[src/rtl/gpio_int_pkg.sv]
// gpio_int_pkg: shared widths and FSM state type for the GPIO interrupt controller
package gpio_int_pkg;
  localparam int INT_CODE_W = 7;
  localparam int MAX_SRC = 128;
  typedef enum logic [1:0] {IDLE, REQ, ACK} state_t;
endpackage

[src/rtl/gpio_int_prio_enc.sv]
// gpio_int_prio_enc: highest-set-index encoder (req -> idx, vld) built as a binary-halving search over a 128-bit padded vector
module gpio_int_prio_enc
  import gpio_int_pkg::*;
#(
  parameter int NUM_SRC = 8
) (
  input  logic [NUM_SRC-1:0]    req,
  output logic [INT_CODE_W-1:0] idx,
  output logic                  vld
);
  always_comb begin
    logic [MAX_SRC-1:0] w;
    logic hi;
    w = MAX_SRC'(req);
    hi = 1'b0;
    idx = '0;
    for (int k = INT_CODE_W - 1; k >= 0; k--) begin
      hi = |(w >> (1 << k));
      idx[k] = hi;
      w = hi ? w >> (1 << k) : w & ((MAX_SRC'(1) << (1 << k)) - MAX_SRC'(1));
    end
  end
  assign vld = |req;
endmodule

[src/rtl/gpio_int_ctrl.sv]
// gpio_int_ctrl: GPIO interrupt collector, highest-index priority, INTR/INTA_N handshake with withdrawal and idle gap; edge triggers built only with GPIO_INT_EDGE_EN
module gpio_int_ctrl
  import gpio_int_pkg::*;
#(
  parameter int NUM_SRC   = 8,
  parameter int CODE_BASE = 0
) (
  input  logic                  clk_cpu,
  input  logic                  rst_cpu,
  input  logic [NUM_SRC-1:0]    int_src,
  input  logic [NUM_SRC-1:0]    int_mask,
  input  logic [NUM_SRC-1:0]    int_edge,
  input  logic [NUM_SRC-1:0]    int_clr,
  output logic [NUM_SRC-1:0]    int_pend,
  output logic                  INTR,
  output logic [INT_CODE_W-1:0] INT_CODE,
  input  logic                  INTA_N,
  output logic                  int_busy
);
  state_t state, nxt;
  logic [NUM_SRC-1:0] trig, act, win_oh, ack_clr;
  logic [INT_CODE_W-1:0] idx;
  logic vld, ack;
`ifdef GPIO_INT_EDGE_EN
  logic [NUM_SRC-1:0] src_d;
  always_ff @(posedge clk_cpu)
    src_d <= rst_cpu ? '0 : int_src;
  assign trig = int_src & ~(int_edge & src_d);
`else
  logic unused_edge;
  assign unused_edge = ^int_edge;
  assign trig = int_src;
`endif
  assign act = int_pend & int_mask;
  assign ack = (state == REQ) && !INTA_N;
  assign ack_clr = ack ? win_oh : '0;
  gpio_int_prio_enc #(.NUM_SRC(NUM_SRC)) u_enc (
    .req(act),
    .idx(idx),
    .vld(vld)
  );
  // acknowledge beats withdrawal when both happen in the same REQ cycle
  always_comb begin
    nxt = state;
    case (state)
      IDLE: nxt = vld ? REQ : IDLE;
      REQ:  nxt = ack ? ACK : (|(act & win_oh)) ? REQ : IDLE;
      ACK:  nxt = INTA_N ? IDLE : ACK;
      default: nxt = IDLE;
    endcase
  end
  always_ff @(posedge clk_cpu) begin
    if (rst_cpu) begin
      state    <= IDLE;
      int_pend <= '0;
      win_oh   <= '0;
      INTR     <= 1'b0;
      INT_CODE <= '0;
      int_busy <= 1'b0;
    end else begin
      state    <= nxt;
      int_pend <= (int_pend & ~(int_clr | ack_clr)) | trig;
      INTR     <= nxt == REQ;
      int_busy <= nxt != IDLE;
      if (state == IDLE && vld) begin
        win_oh   <= NUM_SRC'(1) << idx;
        INT_CODE <= INT_CODE_W'(CODE_BASE) + idx;
      end
    end
  end
endmodule
[config.mk]
export PLATFORM = asap7
export DESIGN_NAME = gpio_int_ctrl
export DESIGN_NICKNAME = d
export VERILOG_FILES = /design/src/rtl/gpio_int_pkg.sv /design/src/rtl/gpio_int_prio_enc.sv /design/src/rtl/gpio_int_ctrl.sv
export SDC_FILE = /design/constraint.sdc
export NUM_CORES = 1
export LEC_CHECK = 0
export BUFFER_PORTS_ARGS = -buffer_cell BUFx3_ASAP7_75t_R
export CAP_MARGIN = 20
export CORE_MARGIN = 2
export CORE_UTILIZATION = 50
export CORNER = WC
export DETAILED_ROUTE_END_ITERATION = 16
export GPL_ROUTABILITY_DRIVEN = 0
export PLACE_DENSITY = 0.79
export SLEW_MARGIN = 20
export SYNTH_ARGS = -nofsm -noshare
export SYNTH_HDL_FRONTEND = slang
export SYNTH_HIERARCHICAL = 1
export SYNTH_MINIMUM_KEEP_SIZE = 0
export SYNTH_SLANG_ARGS = --single-unit
[constraint.sdc]
# times in ps, capacitances in fF
create_clock -name clk_cpu -period 680 [get_ports clk_cpu]
set_input_delay 136 -clock clk_cpu [delete_from_list [all_inputs] [get_ports clk_cpu]]
set_output_delay 136 -clock clk_cpu [all_outputs]
set_load 1 [all_outputs]
==> results of run 1 <==
-- worst max-delay path: cells and delay by family (launching register included) --
| family | cells | cell delay, ps |
|---|---|---|
| and+or+nand+nor | 6 | 360 |
| DFF | 1 | 96 |
| AOI/OAI and AO/OA | 1 | 47 |
| buffers and inverters | 1 | 25 |
-- stage by stage --
| step | hold WS, ps | total power (W) | cells | utilization |
|---|---|---|---|---|
| finish | 80.22 | 0.00008008 | 255 | 0.6234 |
| global route | 77.46 | 0.00008261 | 255 | 0.6234 |
| CTS | 80.38 | 0.00008049 | 255 | 0.6234 |
| detailed placement | 87.06 | 0.00006653 | 251 | 0.6161 |
| global placement | 86.15 | 0.00006599 | 251 | 0.6161 |
| floorplan | 82.66 | 0.00006141 | 180 | - |
-- report_power, final --
group	switching, W	internal (W)	leakage [nW]
registers	0.00000175	0.0000392	71.8
clock network	0.0000110	0.00000414	3.89
logic	0.0000111	0.0000127	219
-- logic make-up after synthesis --
kind of cell | Yosys count | synth area share
AND/OR/NAND/NOR | 43 | 0.2087
XOR/XNOR | 1 | 0.007676
AO/OA/AOI/OAI | 40 | 0.2331
flip-flops | 26 | 0.3629
buffers and inverters | 66 | 0.1856
other | 1 | 0.002094
-- sequential cells by signal (all words and copies together) (netlist names) --
signal and count:
INT_CODE 7, win_oh 8, int_busy 1, state 2, int_pend 8
-- layout by cell type, fill, tap and decap left out, drive strengths merged, types with 3 or more instances in the layout --
| cell | netlist | layout |
|---|---|---|
| AND2 | 9 | 9 |
| AND3 | 3 | 3 |
| BUF | 18 | 46 |
| DFFHQN | 26 | 26 |
| INV | 48 | 49 |
| NAND2 | 3 | 3 |
| NOR2 | 4 | 4 |
| OA21 | 8 | 8 |
| OA211 | 15 | 15 |
| OA33 | 4 | 4 |
| OAI21 | 8 | 8 |
| OR2 | 3 | 3 |
| OR3 | 10 | 10 |
| OR4 | 5 | 5 |
| OR5 | 3 | 3 |
| TIELO | 1 | 4 |
-- area by class of cell --
cell class	count	area share
clock buffer	3	0.008865
multi-input combinational	84	0.3806
sequential	26	0.3073
timing repair buffer	43	0.1525
tap	46	0.05437
tie	4	0.007092
clock inverter	1	0.002955
inverter	48	0.08629
-- layer usage --
metal | share of wire | GRT usage | vias to the layer above
M1 | - | - | 634
M2 | 0.31 | 0.08341 | 817
M3 | 0.53 | 0.1102 | 99
M4 | 0.084 | 0.02042 | 34
M5 | 0.073 | 0.02475 | 0
M6 | 0 | 0 | 0
M7 | 0 | 0 | -
-- worst min-delay path by stage --
stage	startpoint	endpoint	slack, ps
after floorplan	INT_CODE[3]$_SDFFE_PP0P_	INT_CODE[3]$_SDFFE_PP0P_	83
after detailed placement	INT_CODE[3]$_SDFFE_PP0P_	INT_CODE[3]$_SDFFE_PP0P_	87
final	INTA_N	state[1]$_SDFF_PP0_	80
after global routing	rst_cpu	INT_CODE[3]$_SDFFE_PP0P_	77
after CTS	rst_cpu	INT_CODE[3]$_SDFFE_PP0P_	80
after global placement	INT_CODE[3]$_SDFFE_PP0P_	INT_CODE[3]$_SDFFE_PP0P_	86
==> impl_metrics.json, run 1 <==
{
  "status": "complete, no violations",
  "ys.flop_type": "DFFHQNx1",
  "critPathMaxFanout": 10,
  "hold_class": "input pin to flop",
  "finalWirelength_um": 455,
  "slew_violations": 0,
  "gr-total-overflow": 0,
  "reg2reg_depth": 8,
  "maxCapViolCount": 0,
  "multiInputGateArea_um2": 9.390,
  "p_leak_nw": 294.9,
  "crit_start": "int_pend[7]$_SDFF_PP0_",
  "slowest_delay_ps": 113,
  "diodes": 0,
  "pre_cts_ws_ps": 107.4,
  "timing.final.ws_setup_ps": 152.0,
  "cts_hold_buffers": 0,
  "finalCritPeriodShare": 0.7765,
  "ctsResizeCount": 0,
  "wirelength_m2_um": 140,
  "fillCellCount": 218,
  "nets": 245,
  "endpoint_kind": "flop",
  "die_w_um": 10.46,
  "r2r_setup_slack_ps": 152,
  "dieHeight_um": 10.46,
  "critPathSlowestCell": "OR5x2",
  "final_hold_viol_count": 0,
  "drt_pass1_iterations": 4,
  "fin_tns_setup_ps": 0,
  "drcViolationCount": 0,
  "cts_tree": "done",
  "yosys.area.top_type": "DFFHQNx1",
  "drive_above_1_share": 0.4450,
  "grtUsageTotal": 0.04924,
  "path_clk_slew_ps": 71,
  "m4_length_um": 38,
  "fp-row-count": 23,
  "die_area_um2": 109.5,
  "synth_warnings": 33,
  "avgViaCountPerCell": 6.212,
  "max_freq_mhz": 1894,
  "crit_arrival_ps": 606,
  "synthArstFlopShare": 0,
  "cts_setup_buffers": 0,
  "yosysSeqAreaShare": 0.3629,
  "core_region_area_um2": 39.57,
  "grt_pass1_wl_um": 711,
  "area.growth.synth_to_final_pct": 18.07,
  "ys_top_cells_by_area": "DFFHQNx1, INVx1, OA211x2",
  "design_area_um2": 24.67,
  "period_minus_slack_ps": 528.0,
  "vias": 1584,
  "cts.sinks": 26,
  "cts_buffer_depth": 2,
  "startpoint_type": "flop",
  "port_buffers": 43,
  "r2r-end": "win_oh[6]$_SDFFE_PP0P_",
  "cts_buffers": 3,
  "grt_max_degree": 18,
  "wl_m3_um": 243,
  "synth_cells": 177,
  "placed_cell_area_um2": 24.38,
  "layout.area.seq_um2": 7.582,
  "initialDrtViolationCount": 26,
  "min_path_cells": 3,
  "pin_count": 52,
  "htree_levels": 1,
  "clk_latency_ps": 76,
  "crit_end": "win_oh[6]$_SDFFE_PP0P_",
  "wl_per_cell_um": 1.784,
  "initial_utilization": 0.5280,
  "syn_area_per_cell_um2": 0.1180,
  "fin_skew_ps": 8.015,
  "rsz0062_at_grt": "no",
  "path_cells": "INVx1, AND2x2, OR4x1, OR5x2, NAND3x2, NOR2x2, AND3x1, AO32x1",
  "relSlewSlack": 0.4745,
  "synth-seq-cells": 26,
  "dp_hpwl_um": 383.4,
  "post-synth-top-count-cell": "INVx1",
  "synth_cell_types": 30,
  "first_global_vias": 1575,
  "worst_pin_slew_ps": 168.2,
  "postRouteAntennaNets": 0,
  "required_ps": 758,
  "setup_viol": 0,
  "synth_top_area_frac": 0.3629,
  "crit_type": "flop to flop",
  "cts_root_buf": "BUFx2",
  "synth_common_cells": "INVx1, DFFHQNx1, OA211x2, AND2x2, OR3x1",
  "reg2reg_from": "int_pend[7]$_SDFF_PP0_",
  "vdd_drop_max_v": 0.001098,
  "synth_area_um2": 20.89,
  "powerDensity_nw_per_um2": 3246
}
(Power assumes the default switching activity.)
==> inputs of run 2 (changes only) <==
- clock period: 680 -> 515 ps (I/O delays scaled with it)
==> run 2 against run 1 <==
Combinational power rose by 35%. Via count rose by 2.3%. Sequential power rose by 32%. Clock-buffer cell count did not move. Die area did not move. Global-route usage rose by 0.070 points. First-iteration DRC count rose by 46%. Design area rose by 0.59%.
==> impl_metrics.json, run 2 (same netlist as run 1, synthesis figures left out) <==
{
  "ctsResizeCount": 0,
  "rsz0062_at_grt": "no",
  "reg2reg_from": "int_pend[7]$_SDFF_PP0_",
  "area.growth.synth_to_final_pct": 18.77,
  "wl_per_cell_um": 1.767,
  "critPathMaxFanout": 6,
  "p_int_w": 0.00007371,
  "finalCritPeriodShare": 0.9394,
  "cts_buffer_depth": 2,
  "cts.sinks": 26,
  "fin_skew_ps": 7.905,
  "biggestRegsByFlops": "int_pend: 8 flops, win_oh: 8 flops, INT_CODE: 7 flops",
  "initialDrtViolationCount": 38,
  "p_leak_nw": 296.8,
  "period_minus_slack_ps": 483.8,
  "clk_latency_ps": 73,
  "grt_max_degree": 18,
  "dpl.cell_count": 254,
  "grtUsageTotal": 0.04994,
  "hold_class": "input pin to flop",
  "nets": 248,
  "slew_violations": 0,
  "p_sw_frac": 0.2907,
  "initial_utilization": 0.5280,
  "hold_path_startpoint": "int_src[1]",
  "diodes": 0,
  "pin_count": 52,
  "drcViolationCount": 0,
  "startpoint_type": "flop",
  "finalWirelength_um": 454,
  "first_global_vias": 1547,
  "endpoint_kind": "flop",
  "max_freq_mhz": 2067,
  "crit_arrival_ps": 536,
  "combPwrFrac": 0.309,
  "power.total_w": 0.0001043,
  "die_area_um2": 109.5,
  "core_region_area_um2": 39.57,
  "dieHeight_um": 10.46,
  "path_clk_slew_ps": 66,
  "wirelength_m2_um": 150,
  "cts_tree": "done",
  "dp_hpwl_um": 383,
  "fin_cells": 257,
  "fp-row-count": 23,
  "worst_pin_slew_ps": 168.6,
  "drive_above_1_share": 0.4502,
  "wl_m3_um": 246,
  "crit_start": "int_pend[7]$_SDFF_PP0_",
  "htree_levels": 1,
  "die_w_um": 10.46,
  "postRouteAntennaNets": 0,
  "final_cell_mix": "INVx1, BUFx3, DFFHQNx1",
  "vias": 1621,
  "utilization": 0.6271,
  "required_ps": 567,
  "powerDensity_nw_per_um2": 4205,
  "relSlewSlack": 0.4731,
  "final_hold_viol_count": 0,
  "setup_viol": 0,
  "cts_root_buf": "BUFx2",
  "drt_pass1_iterations": 2,
  "crit_type": "flop to flop",
  "cts_hold_buffers": 0,
  "cts_setup_buffers": 0,
  "maxCapViolCount": 0,
  "avgViaCountPerCell": 6.307,
  "vdd_drop_max_v": 0.001715,
  "final_common_cell": "INVx1",
  "m4_length_um": 36,
  "status": "complete, no violations",
  "port_buffers": 43,
  "seqPwrFrac": 0.518,
  "cts_buffers": 3,
  "grt_pass1_wl_um": 721,
  "gr-total-overflow": 0,
  "r2r_setup_slack_ps": 31,
  "switchingPower_w": 0.00003033,
  "clockPowerShare": 0.173
}
[run 2: routing by layer]
metal | up-vias | share of wire | track usage
M7 | - | 0 | 0
M6 | 0 | 0 | 0
M5 | 0 | 0.046 | 0.01462
M4 | 34 | 0.079 | 0.02260
M1 | 639 | - | -
M2 | 854 | 0.33 | 0.08853
M3 | 94 | 0.54 | 0.1146
[run 2: stage by stage]
step | hold WS, ps | cell area, um^2 | worst slack (ps) | TNS [ps]
after floorplan | 82.65 | 21.02 | -1.272 | -7.488
after global routing | 49.41 | 24.82 | 22.50 | 0
after detailed placement | 86.96 | 24.60 | 20.12 | 0
after global placement | 86.06 | 24.60 | 23.95 | 0
after CTS | 53.59 | 24.82 | 32.51 | 0
final | 52.43 | 24.82 | 31.19 | 0
[run 2: worst max-delay path, stage by stage (launching register included)]
cell	delay, ps
DFFHQNx1	95
INVx1	25
AND2x2	39
OR4x1	63
OR5x2	104
NAND3x2	44
BUFx2	52
AO32x1	38
[run 2: area by class of cell]
type	count	area (um^2)
Tap cell	46	1.341
Multi-Input combinational cell	84	9.390
Fill cell	207	14.76
Inverter	48	2.129
Timing Repair Buffer	46	3.980
Tie cell	4	0.1750
Sequential cell	26	7.582
Clock buffer	3	0.2187
[run 2: final timing paths]
| kind | to | cells past startpoint |
|---|---|---|
| setup / recovery | win_oh[7]$_SDFFE_PP0P_ | 7 |
| hold / removal | int_pend[1]$_SDFF_PP0_ | 2 |
| setup reg to reg | win_oh[7]$_SDFFE_PP0P_ | 7 |
| hold reg to reg | INT_CODE[3]$_SDFFE_PP0P_ | 1 |
[run 2: power by group through the flow]
| stage | Sequential, W | Clock (W) | Combinational (W) |
|---|---|---|---|
| after global routing | 0.0000543 | 0.0000194 | 0.0000342 |
| after global placement | 0.0000559 | 0 | 0.0000319 |
| after floorplan | 0.0000549 | 0 | 0.0000259 |
| after detailed placement | 0.0000560 | 0 | 0.0000325 |
| after CTS | 0.0000540 | 0.0000178 | 0.0000326 |
| final | 0.0000540 | 0.0000180 | 0.0000323 |
==> inputs of run 3 (changes only) <==
- CTS_BUF_LIST: unset -> BUFx16f_ASAP7_75t_R
==> run 3 against run 2 <==
Via count up 0.74%. Sequential cell count unchanged. Worst setup slack better by 5.1 ps. Maximum frequency up 1.1%. Worst hold slack better by 35 ps. Wire length up 2.0%. Register-to-register slack better by 5 ps. Sequential power up 2%. Die area unchanged. First-iteration DRC count down 34%. Critical path type unchanged. Highest routed layer unchanged.
==> impl_metrics.json, run 3 (same netlist as run 1, synthesis figures left out) <==
{
  "status": "complete, no violations",
  "endpoint_kind": "flop",
  "r2r_setup_slack_ps": 36,
  "first_global_vias": 1551,
  "port_buffers": 43,
  "area.growth.synth_to_final_pct": 22.33,
  "required_ps": 558,
  "drive_above_1_share": 0.4502,
  "core_region_area_um2": 39.57,
  "relSlewSlack": 0.4667,
  "setup_viol": 0,
  "combPwrFrac": 0.241,
  "ctsResizeCount": 0,
  "layout.area.seq_um2": 7.582,
  "hold_path_startpoint": "INT_CODE[3]$_SDFFE_PP0P_",
  "critPathBufInv": 2,
  "vias": 1633,
  "path_clk_slew_ps": 16,
  "grt_max_degree": 18,
  "dp_hpwl_um": 383,
  "htree_levels": 1,
  "min_path_cells": 1,
  "max_freq_mhz": 2089,
  "initialDrtViolationCount": 25,
  "maxCapViolCount": 0,
  "die_area_um2": 109.5,
  "dieHeight_um": 10.46,
  "cts_buffers": 3,
  "critPathMostFrequentCell": "OR4x1",
  "rsz0062_at_grt": "no",
  "vdd_drop_max_v": 0.002429,
  "cpLargestDelayFamily": "simple AND/OR/NAND/NOR gates",
  "slowest_delay_ps": 104,
  "critPathSlowestCell": "OR5x2",
  "diodes": 0,
  "final_hold_viol_count": 0,
  "pin_count": 52,
  "power.total_w": 0.0001346,
  "r2r-end": "win_oh[0]$_SDFFE_PP0P_",
  "m4_length_um": 38,
  "clk_latency_ps": 51,
  "finalWirelength_um": 463,
  "utilization": 0.6459,
  "path_cells": "INVx1, AND2x2, OR4x1, OR5x2, NAND3x2, BUFx2, OR4x1, OAI21x1",
  "fp-row-count": 23,
  "cts_hold_buffers": 0,
  "finalCritPeriodShare": 0.9296,
  "multiInputGateArea_um2": 9.390,
  "powerDensity_nw_per_um2": 5265,
  "critPathMaxFanout": 6,
  "switchingPower_w": 0.00003294,
  "nets": 248,
  "reg2reg_depth": 8,
  "p_int_w": 0.0001013,
  "startpoint_type": "flop",
  "gr-total-overflow": 0,
  "period_minus_slack_ps": 478.7,
  "slew_violations": 0,
  "p_leak_nw": 315.2,
  "wirelength_m2_um": 151,
  "wl_per_cell_um": 1.802,
  "min_to": "INT_CODE[3]$_SDFFE_PP0P_",
  "worst_pin_slew_ps": 170.7,
  "grt_pass1_wl_um": 723,
  "grtUsageTotal": 0.05057,
  "fin_skew_ps": 2.008,
  "avgViaCountPerCell": 6.354,
  "drcViolationCount": 0,
  "biggestRegsByFlops": "int_pend: 8 flops, win_oh: 8 flops, INT_CODE: 7 flops",
  "final_cell_mix": "INVx1, BUFx3, DFFHQNx1",
  "crit_arrival_ps": 522,
  "clockPowerShare": 0.352,
  "cts_buffer_depth": 2,
  "fin_tns_setup_ps": 0,
  "seqPwrFrac": 0.408,
  "cts_setup_buffers": 0,
  "hold_class": "flop to flop",
  "whs_ps": 87.03,
  "fillCellCount": 200,
  "die_w_um": 10.46,
  "wl_m3_um": 250,
  "drt_pass1_iterations": 2,
  "p_sw_frac": 0.2448,
  "cts_root_buf": "BUFx16f",
  "final_common_cell": "INVx1",
  "cts.sinks": 26,
  "cts_tree": "done",
  "crit_type": "flop to flop",
  "initial_utilization": 0.5280,
  "reg2reg_from": "int_pend[6]$_SDFF_PP0_",
  "postRouteAntennaNets": 0
}
==> run 3: cell types whose count changed in the layout (fill, tap and decap cells not counted) <==
cell | previous run | this run
BUFx2 | 6 | 3
BUFx16f | 0 | 3
==> run 3: final cells by class <==
| class | instances | area share |
|---|---|---|
| inverters | 48 | 0.08329 |
| multi-input cells | 84 | 0.3674 |
| tie cells | 4 | 0.006845 |
| repair buffers | 46 | 0.1557 |
| clock buffers | 3 | 0.03765 |
| flip-flops and latches | 26 | 0.2966 |
| well taps | 46 | 0.05248 |
==> run 3: worst register-to-register path, stage by stage, from the launching register on <==
cell and delay [ps]:
DFFHQNx1 78, INVx1 25, AND2x2 40, OR4x1 65, OR5x2 104, NAND3x2 45, BUFx2 53, OR4x1 44
OAI21x1 18
==> run 3: worst max path at each step <==
stage                                 from                      to  slack (ps)  cells past startpoint
floorplan           int_pend[6]$_SDFF_PP0_  win_oh[1]$_SDFFE_PP0P_          -1                      9
global placement               int_mask[6]  win_oh[1]$_SDFFE_PP0P_          24                      8
detailed placement             int_mask[6]  win_oh[1]$_SDFFE_PP0P_          20                      8
CTS                 int_pend[6]$_SDFF_PP0_  win_oh[0]$_SDFFE_PP0P_          37                      8
global route        int_pend[6]$_SDFF_PP0_  win_oh[1]$_SDFFE_PP0P_          26                      8
finish              int_pend[6]$_SDFF_PP0_  win_oh[0]$_SDFFE_PP0P_          36                      8
==> run 3: metrics by stage <==
step	area [um^2]	setup slack (ps)	std cells
after floorplan	21.02	-1.272	180
after global placement	24.60	23.95	254
after detailed placement	24.60	20.12	254
after CTS	25.56	37.36	257
after global routing	25.56	26.24	257
final	25.56	36.27	257
==> run 3: power groups by stage <==
stage               Sequential [W]  Combinational [W]  Clock (W)
global placement         0.0000559          0.0000319          0
finish                   0.0000549          0.0000324  0.0000473
CTS                      0.0000549          0.0000326  0.0000474
global route             0.0000550          0.0000341  0.0000492
detailed placement       0.0000560          0.0000325          0
floorplan                0.0000549          0.0000259          0
==> run 3: metal layers <==
layer / share of wire / track usage
M7: 0 / 0
M6: 0 / 0
M5: 0.048 / 0.01575
M4: 0.082 / 0.02479
M3: 0.54 / 0.1166
M2: 0.33 / 0.08661
